## config.mk

```make
export PLATFORM = ihp-sg13g2
export DESIGN_NAME = tipi_rpi_shifter
export DESIGN_NICKNAME = d
export VERILOG_FILES = /design/src/rtl/tipi_rpi_shifter_pkg.sv /design/src/rtl/tipi_rpi_shifter_sync.sv /design/src/rtl/tipi_rpi_shifter.sv
export SDC_FILE = /design/constraint.sdc
export NUM_CORES = 1
export LEC_CHECK = 0
export ABC_AREA = 1
export BUFFER_PORTS_ARGS = -buffer_cell sg13g2_buf_2
export CORE_ASPECT_RATIO = 1.25
export CORE_MARGIN = 20
export CORE_UTILIZATION = 45
export DETAILED_ROUTE_END_ITERATION = 7
export PLACE_DENSITY = 0.66
export SLEW_MARGIN = 15
export SYNTH_ARGS = -nofsm -noshare
export SYNTH_HDL_FRONTEND = slang
export SYNTH_SLANG_ARGS = --single-unit
export TNS_END_PERCENT = 20
```

## constraint.sdc

```tcl
create_clock -name clk -period 1.1 [get_ports clk]
set_input_delay 0.055 -clock clk [delete_from_list [all_inputs] [get_ports clk]]
set_output_delay 0.055 -clock clk [all_outputs]
set_load 0.01 [all_outputs]
```

## src/rtl/tipi_rpi_shifter_pkg.sv

```systemverilog
// -----------------------------------------------------------------------------
// tipi_pkg
// Shared definitions for the RPi-side TIPI mailbox shifter:
//   - register-select codes carried on r_reg during a frame
//   - FSM state encoding for the frame sequencer
//   - default mailbox register width
//   - helper that classifies a select code as a write (RD/RC) frame
// -----------------------------------------------------------------------------
package tipi_pkg;

   localparam int TIPI_WIDTH = 8;

   // Register select, sampled when the RPi drops r_le
   localparam logic [1:0] SEL_TD = 2'b00;   // read TI data latch
   localparam logic [1:0] SEL_TC = 2'b01;   // read TI control latch
   localparam logic [1:0] SEL_RD = 2'b10;   // write TI-readable data
   localparam logic [1:0] SEL_RC = 2'b11;   // write TI-readable control

   typedef enum logic [1:0] {
      ST_IDLE   = 2'd0,
      ST_LOAD   = 2'd1,
      ST_SHIFT  = 2'd2,
      ST_COMMIT = 2'd3
   } tipi_state_e;

   // RD and RC are the only registers the RPi writes; both have bit 1 set
   function automatic logic sel_is_write(input logic [1:0] sel);
      return sel[1];
   endfunction

endpackage

```

## src/rtl/tipi_rpi_shifter_sync.sv

```systemverilog
// -----------------------------------------------------------------------------
// tipi_sync
// Multi-bit synchroniser for signals that are asynchronous to clk.
//   clk    : destination clock
//   rst_n  : asynchronous active-low reset, clears every stage to 0
//   d      : asynchronous input bus (W bits)
//   q      : synchronised output bus
// Parameters:
//   W       : bus width
//   STAGES  : flops in the synchroniser chain (must be 2 or more)
//   QUALIFY : when set, q is a snapshot that only takes a new value once two
//             consecutive synchronised samples agree. This filters a bus that
//             is caught mid-update by its writer, so q never shows a mix of
//             old and new bits.
// -----------------------------------------------------------------------------
module tipi_sync #(
   parameter int W       = 1,
   parameter int STAGES  = 2,
   parameter bit QUALIFY = 1'b0
) (
   input  logic         clk,
   input  logic         rst_n,
   input  logic [W-1:0] d,
   output logic [W-1:0] q
);

   logic [W-1:0] chain_q [STAGES];
   logic [W-1:0] chain_d [STAGES];
   logic [W-1:0] prev_q;
   logic [W-1:0] prev_d;
   logic [W-1:0] snap_q;
   logic [W-1:0] snap_d;

   always_comb begin
      chain_d[0] = d;
      for (int i = 1; i < STAGES; i++) begin
         chain_d[i] = chain_q[i-1];
      end
      prev_d = chain_q[STAGES-1];
      snap_d = snap_q;
      // Accept the synced value only when it matched the previous sample
      if (chain_q[STAGES-1] == prev_q) begin
         snap_d = prev_q;
      end
   end

   always_ff @(posedge clk or negedge rst_n) begin
      if (!rst_n) begin
         for (int i = 0; i < STAGES; i++) begin
            chain_q[i] <= '0;
         end
         prev_q <= '0;
         snap_q <= '0;
      end else begin
         for (int i = 0; i < STAGES; i++) begin
            chain_q[i] <= chain_d[i];
         end
         prev_q <= prev_d;
         snap_q <= snap_d;
      end
   end

   assign q = QUALIFY ? snap_q : chain_q[STAGES-1];

endmodule

```

## src/rtl/tipi_rpi_shifter.sv

```systemverilog
// -----------------------------------------------------------------------------
// tipi_rpi_shifter
// Raspberry-Pi-side endpoint of the TIPI mailbox registers. The RPi runs
// framed transfers over four GPIOs; a frame reads TD/TC out serially
// (MSB first) or writes a byte into RD/RC for the TI to read.
// Ports:
//   clk       : board clock (50 MHz)
//   rst_n     : asynchronous active-low reset
//   r_clk     : RPi shift clock (async), data moves on its rising edge
//   r_le      : RPi frame strobe (async), low while a frame is active
//   r_reg     : register select, captured at the start of a frame
//   r_din     : RPi serial write data
//   r_dout    : serial read data to the RPi
//   td, tc    : TI-written data/control latches (async to clk)
//   rd, rc    : TI-readable data/control registers
//   frame_err : one-clock pulse when a write frame is discarded
// Timing: the first read bit appears SYNC_STAGES+2 clocks after r_le falls,
// each later bit SYNC_STAGES+1 clocks after an r_clk rise, so the RPi must
// hold each r_clk level for at least SYNC_STAGES+2 clocks.
// -----------------------------------------------------------------------------
module tipi_rpi_shifter
   import tipi_pkg::*;
#(
   parameter int SYNC_STAGES = 2,
   parameter int WIDTH       = TIPI_WIDTH
) (
   input  logic             clk,
   input  logic             rst_n,
   input  logic             r_clk,
   input  logic             r_le,
   input  logic [1:0]       r_reg,
   input  logic             r_din,
   output logic             r_dout,
   input  logic [WIDTH-1:0] td,
   input  logic [WIDTH-1:0] tc,
   output logic [WIDTH-1:0] rd,
   output logic [WIDTH-1:0] rc,
   output logic             frame_err
);

   localparam int CNT_W = $clog2(WIDTH + 1);

   // ---------------------------------------------------------------------------
   // Input synchronisation
   // ---------------------------------------------------------------------------
   logic [4:0]       ctrl_raw;
   logic [4:0]       ctrl_s;
   logic             s_clk;
   logic             s_le;
   logic             s_din;
   logic [1:0]       s_reg;
   logic [WIDTH-1:0] td_snap;
   logic [WIDTH-1:0] tc_snap;

   // GPIO lines share one chain so r_din/r_reg stay aligned with r_clk/r_le
   assign ctrl_raw = {r_reg, r_din, r_le, r_clk};

   tipi_sync #(
      .W       (5),
      .STAGES  (SYNC_STAGES),
      .QUALIFY (1'b0)
   ) u_sync_ctrl (
      .clk   (clk),
      .rst_n (rst_n),
      .d     (ctrl_raw),
      .q     (ctrl_s)
   );

   assign s_clk = ctrl_s[0];
   assign s_le  = ctrl_s[1];
   assign s_din = ctrl_s[2];
   assign s_reg = ctrl_s[4:3];

   // td and tc are qualified independently so activity on one latch never
   // stalls the snapshot of the other
   tipi_sync #(
      .W       (WIDTH),
      .STAGES  (SYNC_STAGES),
      .QUALIFY (1'b1)
   ) u_sync_td (
      .clk   (clk),
      .rst_n (rst_n),
      .d     (td),
      .q     (td_snap)
   );

   tipi_sync #(
      .W       (WIDTH),
      .STAGES  (SYNC_STAGES),
      .QUALIFY (1'b1)
   ) u_sync_tc (
      .clk   (clk),
      .rst_n (rst_n),
      .d     (tc),
      .q     (tc_snap)
   );

   // ---------------------------------------------------------------------------
   // Edge detection and frame sequencer
   // ---------------------------------------------------------------------------
   tipi_state_e      state_q, state_d;
   logic [1:0]       sel_q, sel_d;
   logic [WIDTH-1:0] shift_q, shift_d;
   logic [CNT_W-1:0] cnt_q, cnt_d;
   logic             ovr_q, ovr_d;
   logic [WIDTH-1:0] rd_q, rd_d;
   logic [WIDTH-1:0] rc_q, rc_d;
   logic             ferr_q, ferr_d;
   logic             clk_prev_q, clk_prev_d;
   logic             le_prev_q, le_prev_d;

   logic             clk_rise;
   logic             le_fall;
   logic             le_rise;
   logic             wr_frame;
   logic             fill_bit;

   assign clk_rise = s_clk & ~clk_prev_q;
   assign le_fall  = ~s_le & le_prev_q;
   assign le_rise  = s_le & ~le_prev_q;
   assign wr_frame = sel_is_write(sel_q);
   // Read frames shift zeros in behind the outgoing byte
   assign fill_bit = wr_frame ? s_din : 1'b0;

   always_comb begin
      state_d    = state_q;
      sel_d      = sel_q;
      shift_d    = shift_q;
      cnt_d      = cnt_q;
      ovr_d      = ovr_q;
      rd_d       = rd_q;
      rc_d       = rc_q;
      ferr_d     = 1'b0;
      clk_prev_d = s_clk;
      le_prev_d  = s_le;

      case (state_q)
         ST_IDLE: begin
            if (le_fall) begin
               sel_d   = s_reg;
               state_d = ST_LOAD;
            end
         end

         ST_LOAD: begin
            if (wr_frame) begin
               shift_d = '0;
            end else if (sel_q == SEL_TD) begin
               shift_d = td_snap;
            end else begin
               shift_d = tc_snap;
            end
            cnt_d   = '0;
            ovr_d   = 1'b0;
            state_d = ST_SHIFT;
         end

         ST_SHIFT: begin
            // A shift edge coinciding with the closing r_le edge is applied
            // first, so COMMIT sees the final count
            if (clk_rise) begin
               shift_d = {shift_q[WIDTH-2:0], fill_bit};
               if (cnt_q == CNT_W'(WIDTH)) begin
                  ovr_d = 1'b1;
               end else begin
                  cnt_d = cnt_q + CNT_W'(1);
               end
            end
            if (le_rise) begin
               state_d = ST_COMMIT;
            end
         end

         ST_COMMIT: begin
            if (wr_frame) begin
               if ((cnt_q == CNT_W'(WIDTH)) && !ovr_q) begin
                  if (sel_q == SEL_RD) begin
                     rd_d = shift_q;
                  end else begin
                     rc_d = shift_q;
                  end
               end else begin
                  ferr_d = 1'b1;
               end
            end
            state_d = ST_IDLE;
         end

         default: begin
            state_d = ST_IDLE;
         end
      endcase
   end

   always_ff @(posedge clk or negedge rst_n) begin
      if (!rst_n) begin
         state_q    <= ST_IDLE;
         sel_q      <= SEL_TD;
         shift_q    <= '0;
         cnt_q      <= '0;
         ovr_q      <= 1'b0;
         rd_q       <= '0;
         rc_q       <= '0;
         ferr_q     <= 1'b0;
         clk_prev_q <= 1'b0;
         le_prev_q  <= 1'b0;
      end else begin
         state_q    <= state_d;
         sel_q      <= sel_d;
         shift_q    <= shift_d;
         cnt_q      <= cnt_d;
         ovr_q      <= ovr_d;
         rd_q       <= rd_d;
         rc_q       <= rc_d;
         ferr_q     <= ferr_d;
         clk_prev_q <= clk_prev_d;
         le_prev_q  <= le_prev_d;
      end
   end

   // ---------------------------------------------------------------------------
   // Outputs
   // ---------------------------------------------------------------------------
   assign r_dout    = (state_q == ST_SHIFT) && !wr_frame && shift_q[WIDTH-1];
   assign rd        = rd_q;
   assign rc        = rc_q;
   assign frame_err = ferr_q;

endmodule

```

# --- Word level (Yosys, flattened, before mapping) ---
# Cells that the tools add are included.
word_totals:
  register_bits: 110
  in_bits: 23
  out_inout_bits: 18
  word_cells: 72
op_classes:
  n_addsub: 1
  n_eq_ne: 12
  n_mux: 17
  bitwise_logic: 7
  n_reduce_logical: 15
ops:
  columns: ["cell", "n"]
  rows:
  - ["8-bit 2-to-1 mux", 3]
  - ["8-bit equality test", 2]
  - ["8-bit one-hot mux with 2 select lines", 1]
  - ["2-bit != test, second input constant", 5]
  - ["4-bit 2-to-1 mux", 2]
  - ["2-bit one-hot mux with 4 select lines", 1]
  - ["4-bit one-hot mux with 2 select lines", 1]
  - ["4-bit AND reduction", 2]
  - ["2-bit equality test, second input constant", 3]
  - ["1-bit 2-to-1 mux", 6]
  - ["2-bit AND reduction", 3]
  - ["3-bit AND reduction", 2]
  - ["4-bit by 1-bit adder with 4-bit output, second input constant", 1]
  - ["4-bit equality test, second input constant", 1]
  - ["2-bit logical NOT", 2]
  - ["2-bit 2-to-1 mux", 2]
  - ["1-bit inverter", 4]
  - ["1-bit bitwise AND", 3]
  - ["1-bit logical AND", 3]
  - ["2-bit by 1-bit equality test with 1-bit output, second input constant", 1]
  - ["1-bit logical NOT", 2]
  - ["1-bit one-hot mux with 2 select lines", 1]
  - ["2-bit nonzero test", 1]

# --- Longest topological paths before layout ---
# Gate-level depths: netlist of the first run.
depth:
  ltp_word: 5
  mapped_depth: 7
  ltp_nobuf: 7

# --- Modules after synthesis ---
# Synthesis of the first run repeated with hierarchy kept, for this count alone.
unflattened:
  hier_cells: 360
  hier_area_um2: 7527.9
by_module_without_submodules:
  columns: ["module", "instances", "cells_each", "area_each_um2", "seq_area_each_um2"]
  rows:
  - ["tipi_sync (u_sync_tc ...)", 2, 71, 1937.8, 1567.6]
  - ["tipi_rpi_shifter", 1, 208, 3162.5, 1763.6]
  - ["tipi_sync (u_sync_ctrl)", 1, 10, 489.9, 489.9]

# --- Worst setup path after synthesis of the first run ---
# OpenSTA, ideal clock, no wires.
synth_path:
  path_kind: "register to register"
  from: "reg cnt_q[1]"
  to: "reg rc_q[0] (netlist: rc[0])"
  setup_ps: 127
  arrival_time_ps: 746
  required_time_ps: 973
  setup_slack_ps: 227
  path_stages_with_launch: 7
  n_path_buf: 1
  synth_period_minus_slack_ps: 873
  path_cell_list: "dfrbpq_1 > nor2_2 > nand3_1 > nor2_2 > nand2_2 > buf_8 > o21ai_1"
synth_via:
  elab_chain_len: 3
synth_rtl:
  columns: ["item", "line_no", "rtl"]
  rows:
  - ["from (decl)", "tipi_rpi_shifter.sv:104", "logic [CNT_W-1:0] cnt_q, cnt_d;"]
  - ["from (signal assigned)", "tipi_rpi_shifter.sv:211", "cnt_q <= cnt_d;"]
  - ["4-bit equality test", "tipi_rpi_shifter.sv:176", "if ((cnt_q == CNT_W'(WIDTH)) && !ovr_q) begin"]
  - ["1-bit logical AND", "tipi_rpi_shifter.sv:176", null]
  - ["4-bit AND reduction (no source line)", null, null]
  - ["to (signal assigned)", "tipi_rpi_shifter.sv:214", "rc_q <= rc_d;"]
  - ["to (decl)", "tipi_rpi_shifter.sv:107", "logic [WIDTH-1:0] rc_q, rc_d;"]
# No other way between the ends.
# A chain may end at the register's enable or synchronous reset.

# --- Final worst setup path of the first run ---
layout_path:
  from: "reg cnt_q[0]"
  to: "reg rd_q[5] (netlist: rd[5])"
layout_via:
  elab_chain_len: 3
layout_rtl:
  columns: ["item", "line_no", "rtl"]
  rows:
  - ["4-bit equality test", "tipi_rpi_shifter.sv:176", null]
  - ["1-bit logical AND", "tipi_rpi_shifter.sv:176", null]
  - ["4-bit AND reduction (no source line)", null, null]
  - ["to (signal assigned)", "tipi_rpi_shifter.sv:213", "rd_q <= rd_d;"]
  - ["to (decl)", "tipi_rpi_shifter.sv:106", "logic [WIDTH-1:0] rd_q, rd_d;"]
# No other way between the ends.

==> impl_summary.md, run 1 <==
Finish
The count of inserted antenna diode cells is 0. The number of nets in the finished design is 478. The most common cell after layout, fill and taps aside is dfrbpq_1. The layout filler cell count is between 800 and 900. The final standard cell utilization of the core is 56.9%. The fraction of final layout cells sized beyond drive strength 1 is between 10% and 20%. In the layout the commonest cells are dfrbpq_1, nand2_1, buf_2. The area growth from synthesis to layout is 22.9%.

Clocking
After clock tree synthesis, the clock-pin slew on the worst setup and hold paths is 30 ps. Counting the buffers created by CTS gives 17. The number of buffers on the longest clock path is 2. The count of H-tree levels built during CTS is 4.

Clock latency on the worst-skew pair, taken at its later pin, is roughly 300 ps. In this run the clock root is driven by a buf_8. The CTS tree is done. The clock drives 110 sinks.

Floorplan
The starting density of the core is 46.3%. The die covers ~28,000 um2. For this floorplan the total number of well-tap instances is 0.

The die span in y is 183 um. The number of standard-cell rows in the floorplan is 37. The number of top-level pins is 41. After floorplanning, the core was sized to cover around 16,000 um2. The die is 155 um wide.

Timing
The number of pins exceeding their max-slew limit in the final report is 0. The number of max-fanout violations in the final report came to 1. Headroom to the max-slew limit came out at 91.1%. The number of hold violations in the final report is 0.

At the pin with the least slew margin, the transition time is roughly 220 ps. The final critical path time including I/O delays and setup is 1010 ps. The maximum operating frequency is slightly below 1000 MHz. The setup slack of the critical path after layout is between 80 and 90 ps. Setup violations remaining at the end of the flow were counted as 0.

The final worst-path cycle share is 92.1%. The setup skew after layout is 7.31 ps.

Detailed routing
The DRC violation count after routing is 0. The total length of routed Metal3 wires is between 3000 and 4000 um. The count of nets left with antenna violations once routing finished came out at 0. The wire length on Metal4 is roughly 94 um. The total length of routed wires is a little under 10,000 um. The first detailed-routing pass ran for 4 iterations. In the routed layout, each cell is associated on average with a via count of approximately 5.5. The total number of vias is 2,492. After detailed routing, the average wire length per cell comes to about 21 um. The initial detailed-routing violation count is just over 90. After detailed routing, the wire length on Metal2 is between 5000 and 6000 um.

Placed design
The quantity of I/O buffers inserted on ports is 40. The detailed placer's ending HPWL is ~7000 um. Timing analysis after detailed placement gives a worst setup slack of between 20 and 30 ps. The routability-driven placement congestion ratio is around 0.49.

Worst setup path
The endpoint identified for the worst register-to-register timing path is rd[5]$_DFFE_PN0P_. The setup slack of the worst register-to-register path is 90 ps. The endpoint arrival time on the critical path is ~1200 ps. STA classifies the critical path startpoint as a flop. In this run the worst path has a maximum fanout of 7. The reg-to-reg startpoint is cnt_q[0]$_DFFE_PN0P_. The worst register-to-register path has a depth of 6. By startpoint and endpoint, the worst setup path is classified as flop to flop. The launching element of the worst setup path is cnt_q[0]$_DFFE_PN0P_. The data required time of the worst path is approximately 1300 ps. The kind of end point of the critical path is a flop.

Global routing
The number of antenna violations at the first check in global routing came to 0. Summed over all layers, the global routing overflow is 0. The first global-routing pass estimated between 15,000 and 20,000 um of wire. The largest net degree at the start of global routing is 17.

The number of global-route vias before repair is approximately 2,600. Across every metal layer, demand over resource in global routing totals between 4 and 5%.

Run status
The final reports fail on max-fanout violations. The run finished, with violations left.

Yosys
The netlist uses 17 different library cells. In this run, synthesis produced a sequential element count of 110. The synthesized net count is approximately 370. Synthesis produced a netlist whose cell count is 345. The Yosys warning count is 1. The post-synthesis area per instance is roughly 21 um2.

The cell area that synthesis handed to floorplanning was around 7400 um2. Sequential cells were found to cover between 70% and 80% of the synthesized design area.

Power
Per report_power, the combinational group accounts for 9.8% of the total. The analysis attributes to net switching a power of ~1.8 mW. The leakage dissipation is 499 nW.

The cell internal power dissipation is between 8 and 9 mW. In this run the power density over the cells is 1140 nW/um2. The share of total power dissipated in the clock network is slightly above 30%. The switching part of the total power is between 10% and 20%. The maximum vdd ir drop is between 10,000 and 15,000 uV. The share of power burned in registers is roughly three fifths.

Job
The number of maximum-capacitance constraint violations is 0.

Worst hold path
The worst hold-check path type is primary input to asynchronous set/reset pin.
worst max-delay path by stage:
| stage | endpoint | slack [ps] | cells past startpoint |
|---|---|---|---|
| after floorplan | rc[0]$_DFFE_PN0P_ | 230 | 6 |
| after global placement | rd[6]$_DFFE_PN0P_ | 90 | 6 |
| after detailed placement | rd[3]$_DFFE_PN0P_ | 30 | 6 |
| after CTS | rd[3]$_DFFE_PN0P_ | 20 | 6 |
| after global routing | rc[5]$_DFFE_PN0P_ | -0.3 | 6 |
| final | rd[5]$_DFFE_PN0P_ | 90 | 6 |
through the flow:
stage | hold slack (ps) | instances | total power [mW] | instance area, um2 | setup TNS (ps)
detailed placement | 146 | 413 | 7.13 | 7970 | 0
floorplan | 87.2 | 345 | 6.77 | 7400 | 0
finish | 112 | 455 | 10.4 | 9100 | 0
CTS | 123 | 453 | 10.4 | 9080 | 0
global placement | 146 | 413 | 7.09 | 7970 | 0
global route | 123 | 455 | 10.8 | 9100 | -0.282
flip-flops by register name, indices dropped and copies added, names as in the netlist, 2 cells and up:
signal and count:
cnt_q 4, rc 8, rd 8, sel_q 2, shift_q 8, state_q 2
u_sync_ctrl.chain_d 5, u_sync_ctrl.q 5, u_sync_tc.chain_d 8, u_sync_tc.prev_d 8, u_sync_tc.prev_q 8, u_sync_tc.q 8
u_sync_td.chain_d 8, u_sync_td.prev_d 8, u_sync_td.prev_q 8, u_sync_td.q 8
worst max-delay path: stages, from the launching register on:
cell and delay, ps:
dfrbpq_1 210, nor2_2 70, nand3_1 130, nor2_2 120, nand2_2 120, buf_2 140
o21ai_1 90
metal layers:
layer | up-vias | share of wire [%] | global-route usage, %
Metal5 | - | 0 | 0
Metal4 | 0 | 0.97 | 0
Metal3 | 22 | 39 | 7.16
Metal2 | 1048 | 60 | 13.5
Metal1 | 1422 | - | -
power groups by stage:
stage | clock network (mW) | registers, mW | logic (mW)
2_1_floorplan | 0 | 6.11 | 0.657
5_1_grt | 3.43 | 6.16 | 1.17
4_1_cts | 3.30 | 6.13 | 1.01
6_report | 3.22 | 6.13 | 1.02
3_5_place_dp | 0 | 6.17 | 0.956
3_3_place_gp | 0 | 6.15 | 0.935
cell families (layout without fill, tap and decap cells):
family                    after synthesis  count (layout)  share of synthesized area (%)
AOI/OAI and AO/OA                      31              31                           3.80
xor gates and xnor gates               16              16                           3.14
buffers and inverters                  22             132                           2.23
DFF                                   110             110                           72.8
and+or+nand+nor                       166             166                           18.0
layout make-up:
| type | instances | area (um2) | share of cell area (%) |
|---|---|---|---|
| Sequential cell | 110 | 5390 | 59.2 |
| Multi-Input combinational cell | 213 | 1850 | 20.3 |
| Timing Repair Buffer | 96 | 1010 | 11.1 |
| Clock buffer | 17 | 749 | 8.24 |
| Inverter | 17 | 94.3 | 1.04 |
| Clock inverter | 2 | 10.9 | 0.120 |
cell usage after synthesis (all sizes together):
cell type	number	area, um2
xnor2	16	232
dfrbpq	110	5390
nand2	76	570
inv	17	94.3
buf	5	70.8
a21oi	7	63.5
nand2b	7	63.5
nand3b	2	25.4
nor3	16	145
nor2	45	348
o21ai	24	218
nand3	20	181
timing repair:
action / in CTS / in global routing
endpoints found under the setup margin: 0 / 9
hold endpoints to repair: 21 / 0
gates resized for setup: 0 / 3
hold buffers: 21 / 0
setup buffers: 0 / 2
No activity file was read; power rests on OpenSTA's default activity.
==> inputs of run 2 (changes only) <==
--- a/config.mk
+++ b/config.mk
@@ -11,6 +11,7 @@
 export CORE_MARGIN = 20
 export CORE_UTILIZATION = 45
 export DETAILED_ROUTE_END_ITERATION = 7
+export HOLD_SLACK_MARGIN = 0.15
 export PLACE_DENSITY = 0.66
 export SLEW_MARGIN = 15
 export SYNTH_ARGS = -nofsm -noshare
==> run 2 against run 1 <==
  * The run still ends with max-fanout violations unresolved
  * Non-clock buffer count up 1
  * Worst setup slack improved by 0.99 ps
  * Utilization increased by 0.10 points
  * Sequential share of layout area fell by 0.11 points
  * Sequential power is essentially flat
  * Die area did not move
  * Clock-buffer cell count unchanged
  * Global-route usage hardly changed
  * Cell count grew 0.22%
  * Design area grew 0.18%
==> impl_summary.md, run 2 (synthesis gave the netlist of run 1 again) <==
Run status
The run finished, with violations left. The checks that failed: max-fanout violations.

Detailed routing
The total length of routed wires is 9670 um (about the same). The initial detailed-routing violation count is 105 (+13%). The total number of vias is 2,492 (unchanged). The detailed-routing iteration count for the pre-antenna-repair pass is 4 (unchanged). The detail-routed via count per cell came to 5.46 (-0.22%). The average routed wire per standard cell was 21.2 um (-0.18%). The DRC violation count after routing is 0 (unchanged). The post-detailed-route count of antenna-violating nets was 0 (unchanged).

Global routing
The number of antenna violations at the first check in global routing is 0 (unchanged). The number of global-route vias before repair is 2,633 (unchanged). The largest net degree at the start of global routing was 17 (unchanged). The remaining global-route overflow is 0 (unchanged). The first-pass GRT wire length is 15,800 um (about the same). The overall routing resource usage is 4.97% (about the same).

Clocking
The clock sink total is 110 (unchanged). The number of buffers created by CTS came to 17 (unchanged). The number of buffers on the longest clock path is 2 (unchanged). The root buffer cell chosen for the clock tree is buf_8.

The clock slew at the register clock pins of the worst setup and hold paths came to 30 ps (about the same). TritonCTS built the clock tree. The clock latency at the later pin of the worst-skew pair is 300 ps (about the same).

The count of H-tree levels built during CTS is 4 (unchanged).

Timing
The number of max-fanout violations in the final report is 1 (unchanged). The setup violation total in the final timing report is 0 (unchanged). The number of hold violations in the final report is 0 (unchanged). The worst-margin pin slew came to 222 ps (+0.000238 ps). The number of pins exceeding their max-slew limit in the final report was 0 (unchanged). The setup skew after layout is 7.04 ps (-0.273 ps). The final critical path time including I/O delays and setup is 1010 ps (-0.986 ps).

The final worst-path cycle share is 92.0% (about the same). The worst slew margin relative to its limit came to 91.1% (unchanged). The maximum operating frequency was 988 MHz (about the same).

Placed design
The detailed placer's ending HPWL is 7180 um (unchanged). The total instance count after detailed placement is 413 (unchanged). The quantity of I/O buffers inserted on ports is 40 (unchanged). The routability-driven placement congestion ratio came to 0.492 (unchanged).

Finish
Leaving out fill and tap cells, the most frequent cells in the layout are dfrbpq_1, nand2_1, buf_2. The area of all sequential standard cells is 5390 um2 (unchanged). The count of inserted antenna diode cells is 0 (unchanged). The area of the multi-input gates came to 1850 um2 (unchanged). The layout filler cell count is 800 (-0.25%). The library cell used most frequently in the layout, excluding fill and tap cells, is dfrbpq_1. The final instance count without filler cells came to 456 (+0.22%). The final standard cell utilization of the core was 57.1% (+0.10 points).

The number of nets in the finished design is 479 (+0.21%). The fraction of final layout cells sized beyond drive strength 1 is 16.9% (-0.037 points). The area growth from synthesis to layout is 23.2%.

Worst setup path
The data required time of the worst path is 1270 ps (about the same). The largest driver fanout on the critical path is 7 (unchanged). The cell with the biggest individual delay on the critical path is dfrbpq_1. The kind of end point of the critical path is a flop. Counting stages on the worst path, the most repeated cell is nor2_2. The classification of the worst setup path is flop to flop.

The startpoint kind of the worst setup timing path is a flop. The largest stage delay on the critical path is 210 ps (about the same). The number of buffers and inverters on the critical path is 1 (unchanged). The endpoint arrival time on the critical path was 1180 ps (about the same). Among cell families on the critical path, the largest total delay comes from simple AND/OR/NAND/NOR gates. The signal on the critical path passes through nor2_2 > nand3_1 > nor2_2 > nand2_2 > buf_2 > o21ai_1.

Power
The post-layout total power was 10.4 mW (about the same). The maximum vdd ir drop is 14,000 uV (-4.5%). The leakage dissipation was 498 nW (about the same). The power density relative to cell area is 1140 nW/um2 (-0.13%).

Floorplan
The width of the die is 155 um (unchanged). The number of standard-cell rows in the floorplan came to 37 (unchanged). The number of top-level pins was 41 (unchanged). The core area is 16,000 um2 (unchanged).

The starting density of the core is 46.3% (unchanged). The die span in y is 183 um (unchanged). The number of well taps is 0 (unchanged). The area of the die came to 28,400 um2 (unchanged).

Worst hold path
The path class of the tightest hold or removal check is flop to flop.

Job
The number of maximum-capacitance constraint violations is 0 (unchanged).
==> run 2: cell types whose count changed in the layout (fill, tap and decap cells not counted) <==
| cell | previous run | this run |
|---|---|---|
| dlygate4sd3_1 | 21 | 22 |
==> run 2: path summary, 6_finish.rpt <==
| check | to | from | depth (start not counted) | slack [ps] |
|---|---|---|---|---|
| max in group asynchronous | shift_q[5]$_DFFE_PN0P_ | rst_n | 4 | 340 |
| setup reg to reg | rd[5]$_DFFE_PN0P_ | cnt_q[0]$_DFFE_PN0P_ | 6 | 90 |
| hold / removal | u_sync_ctrl.q[0]$_DFF_PN0_ | u_sync_ctrl.chain_d[0]$_DFF_PN0_ | 0 | 190 |
| min in group asynchronous | le_prev_q$_DFF_PN0_ | rst_n | 3 | 470 |
| hold reg to reg | u_sync_ctrl.q[0]$_DFF_PN0_ | u_sync_ctrl.chain_d[0]$_DFF_PN0_ | 0 | 190 |
| setup / recovery | rd[5]$_DFFE_PN0P_ | cnt_q[0]$_DFFE_PN0P_ | 6 | 90 |
==> run 2: power breakdown <==
group	switching [mW]	internal, mW
Sequential	0.191	5.94
Clock	1.04	2.18
Combinational	0.604	0.416
Total	1.84	8.53
==> run 2: per-stage QoR <==
stage / setup WS [ps] / hold WS [ps] / cell area [um2] / TNS, ps
floorplan: 227 / 87.2 / 7400 / 0
detailed placement: 28.8 / 146 / 7970 / 0
global placement: 91.6 / 146 / 7970 / 0
finish: 88.2 / 191 / 9120 / 0
global route: -0.282 / 193 / 9120 / -0.282
CTS: 18.1 / 191 / 9090 / 0
==> run 2: area by class of cell <==
cell class	count	share of cell area [%]
inverters	17	1.04
repair buffers	97	11.2
clock buffers	17	8.22
multi-input cells	213	20.3
flip-flops and latches	110	59.1
clock inverters	2	0.119
==> run 2: repair_timing <==
item | CTS | global route
endpoints found under the setup margin | 0 | 9
setup buffers | 0 | 2
hold buffers | 22 | 0
hold endpoints to repair | 28 | 0
resized for setup | 0 | 3
==> run 2: metal layers <==
| metal | GRT usage [%] | vias up | routed length, um |
|---|---|---|---|
| Metal5 | 0 | - | 0 |
| Metal4 | 0 | 0 | 93 |
| Metal3 | 7.15 | 23 | 3770 |
| Metal2 | 13.5 | 1045 | 5800 |
| Metal1 | - | 1424 | - |
==> inputs of run 3 (changes only) <==
==> constraint.sdc (replaced) <==
create_clock -name clk -period 0.95 [get_ports clk]
set_input_delay 0.0475 -clock clk [delete_from_list [all_inputs] [get_ports clk]]
set_output_delay 0.0475 -clock clk [all_outputs]
set_load 0.01 [all_outputs]
==> run 3 against run 2 <==
  * The run ends with max-fanout violations, negative setup slack unresolved
  * First-iteration DRC count rose by 16%
  * Clock skew is 3.7 ps higher
  * Fmax up 4.5%
  * Critical endpoint is now rd[4]$_DFFE_PN0P_
  * Largest power group unchanged
==> impl_summary.md, run 3 (synthesis gave the netlist of run 1 again) <==
Run status
The flow ran to the end, but the final reports show violations. The final reports fail on max-fanout violations, negative setup slack.

Timing
The number of pins exceeding their max-slew limit in the final report came to 0 (unchanged). The number of max-fanout violations in the final report is 1 (unchanged). The setup slack of the critical path after layout is -18.0 ps (-106 ps). The worst-margin pin slew is 207 ps (-15.2 ps). The setup violation total in the final timing report was 7 (+7).

The maximum operating frequency came to 1030 MHz (+4.5%). The number of hold violations in the final report is 0 (unchanged). The setup skew after layout is 10.7 ps (+3.69 ps). The final critical path time including I/O delays and setup came to 968 ps (-43.8 ps). The worst slew margin relative to its limit came to 91.7% (+0.61 points). The hold slack is 191 ps (-0.293 ps).

Setup repair after global routing could not meet its margin everywhere. The final worst-path cycle share is 102% (+9.9 points). The post-route setup TNS is -85.9 ps (-85.9 ps).

Placed design
The minimum setup slack after placement came to -23.3 ps (-52.0 ps). The total instance count after detailed placement was 419 (+1.5%). The quantity of I/O buffers inserted on ports is 40 (unchanged).

The detailed placer's ending HPWL is 7100 um (-1.1%). The routability-driven placement congestion ratio is 0.494 (+0.41%).

Finish
The count of inserted antenna diode cells is 0 (unchanged). The area of all sequential standard cells is 5390 um2 (+0.10%). The area growth from synthesis to layout is 26.0%. The final instance count without filler cells came to 469 (+2.9%).

The area of the multi-input gates is 1870 um2 (+1.2%). The fraction of final layout cells sized beyond drive strength 1 is 22.4% (+5.5 points). In the layout the commonest cells are dfrbpq_1, nand2_1, buf_2. The number of nets in the finished design is 492 (+2.7%).

The library cell used most frequently in the layout, excluding fill and tap cells, is dfrbpq_1. The layout filler cell count is 786 (-1.8%).

Worst hold path
The worst hold-check path type is flop to flop.

Detailed routing
The average routed wire per standard cell is 20.7 um (-2.5%). The detailed-routing iteration count for the pre-antenna-repair pass is 4 (unchanged). The total number of vias was 2,549 (+2.3%). The total length of routed Metal3 wires was 3800 um (+0.72%). The DRC violation count after routing is 0 (unchanged). The wire length on Metal2 was 5720 um (-1.4%). The wire length on Metal4 is 175 um (+88%). The initial detailed-routing violation count is 122 (+16%). The post-detailed-route count of antenna-violating nets is 0 (unchanged). The detail-routed via count per cell is 5.43 (-0.55%). The total length of routed wires came to 9690 um (+0.27%).

Worst setup path
The most numerous cell type found on the critical path is nor2_2. The worst setup path is launched from a flop. The classification of the worst setup path is flop to flop.

STA classifies the critical path endpoint as a flop. The data required time of the worst path is 1120 ps (-150 ps). The signal on the critical path passes through nor2_2 > nand3_1 > nor2_2 > nand2_2 > buf_8 > o21ai_1.

The endpoint arrival time on the critical path came to 1140 ps (-40 ps). The slowest stage of the critical path belongs to the cell dfrbpq_2. The largest driver fanout on the critical path is 8 (+1). The cell family with the largest share of critical-path delay is simple AND/OR/NAND/NOR gates.

The largest stage delay on the critical path came to 200 ps (about the same). The number of buffers and inverters on the critical path was 1 (unchanged).

Power
The share of power burned in the clock network is 30.6% (-0.5 points). The power density relative to cell area is 1300 nW/um2 (+15%). The share of power burned in registers is 58.2% (-0.9 points).

The leakage dissipation is 489 nW (-1.8%). The switching part of the total power was 17.7% (about the same). The reported net switching power is 2.15 mW (+17%). The combinational group share of total power is 11.3% (+1.5 points). The cell internal power dissipation is 10.0 mW (+17%). The maximum vdd ir drop is 16,400 uV (+17%).

Job
The number of maximum-capacitance constraint violations was 0 (unchanged).

Floorplan
The area of the die is 28,400 um2 (unchanged). The starting density of the core was 46.3% (unchanged). The number of top-level pins is 41 (unchanged).

The number of well taps was 0 (unchanged). The core area is 16,000 um2 (unchanged). The die span in y is 183 um (unchanged).

The number of standard-cell rows in the floorplan is 37 (unchanged). The width of the die is 155 um (unchanged).

Clocking
The count of H-tree levels built during CTS was 4 (unchanged). The CTS tree is done. The clock latency at the later pin of the worst-skew pair came to 300 ps (about the same). The number of buffers on the longest clock path is 2 (unchanged). The clock sink total is 110 (unchanged). The number of buffers created by CTS is 17 (unchanged). The clock slew at the register clock pins of the worst setup and hold paths is 30 ps (about the same). The cell at the root of the clock tree is buf_8.

Global routing
The number of global-route vias before repair is 2,656 (+0.87%). The number of antenna violations at the first check in global routing is 0 (unchanged). The remaining global-route overflow is 0 (unchanged). The overall routing resource usage is 4.92% (-0.042 points).

The largest net degree at the start of global routing was 17 (unchanged). The first-pass GRT wire length was 15,800 um (+0.23%).
## run 3: final cells by class
class	instances	share of cell area (%)
clock buffers	17	8.03
clock inverters	2	0.117
multi-input cells	213	20.0
repair buffers	110	12.9
inverters	17	1.05
flip-flops and latches	110	57.8
## run 3: per-layer routing
metal / share of wire (%) / track usage (%) / vias to the layer above
Metal5: 0 / 0 / -
Metal1: - / - / 1453
Metal4: 1.8 / 0.0161 / 0
Metal3: 39 / 7.11 / 37
Metal2: 59 / 13.3 / 1059
## run 3: worst paths after layout
| check | start | endpoint | slack (ps) | cells past startpoint |
|---|---|---|---|---|
| setup / recovery | cnt_q[1]$_DFFE_PN0P_ | rd[4]$_DFFE_PN0P_ | -20 | 6 |
| hold / removal | u_sync_ctrl.chain_d[4]$_DFF_PN0_ | u_sync_ctrl.q[4]$_DFF_PN0_ | 190 | 0 |
| setup reg to reg | cnt_q[1]$_DFFE_PN0P_ | rd[4]$_DFFE_PN0P_ | -20 | 6 |
| hold reg to reg | u_sync_ctrl.chain_d[4]$_DFF_PN0_ | u_sync_ctrl.q[4]$_DFF_PN0_ | 190 | 0 |
| max in group asynchronous | rst_n | u_sync_tc.prev_d[1]$_DFF_PN0_ | 220 | 4 |
| min in group asynchronous | rst_n | u_sync_tc.prev_q[3]$_DFF_PN0_ | 370 | 2 |
## run 3: worst register-to-register path, stage delays in order, from the launching register on
cell and delay (ps):
dfrbpq_2 200, nor2_2 60, nand3_1 140, nor2_2 130
nand2_2 110, buf_8 110, o21ai_1 80
## run 3: per-stage QoR
step | util, % | power (mW) | cell area [um2]
6_report | 58.4 | 12.2 | 9330
5_1_grt | 58.4 | 12.7 | 9330
4_1_cts | 57.5 | 12.2 | 9190
3_5_place_dp | 50.4 | 8.31 | 8050
3_3_place_gp | 50.4 | 8.26 | 8050
2_1_floorplan | - | 7.84 | 7400
## run 3: what timing repair did
action / CTS / global route
hold buffers: 22 / 0
setup buffers: 0 / 9
pin swaps: 0 / 8
resized for setup: 5 / 16
hold endpoints to repair: 25 / 0
endpoints found under the setup margin: 13 / 38
## run 3: power groups by stage
stage / Clock, mW / Sequential, mW / Combinational (mW)
finish: 3.72 / 7.08 / 1.37
global route: 3.99 / 7.12 / 1.55
CTS: 3.83 / 7.08 / 1.27
detailed placement: 0 / 7.12 / 1.18
global placement: 0 / 7.11 / 1.15
floorplan: 0 / 7.07 / 0.761
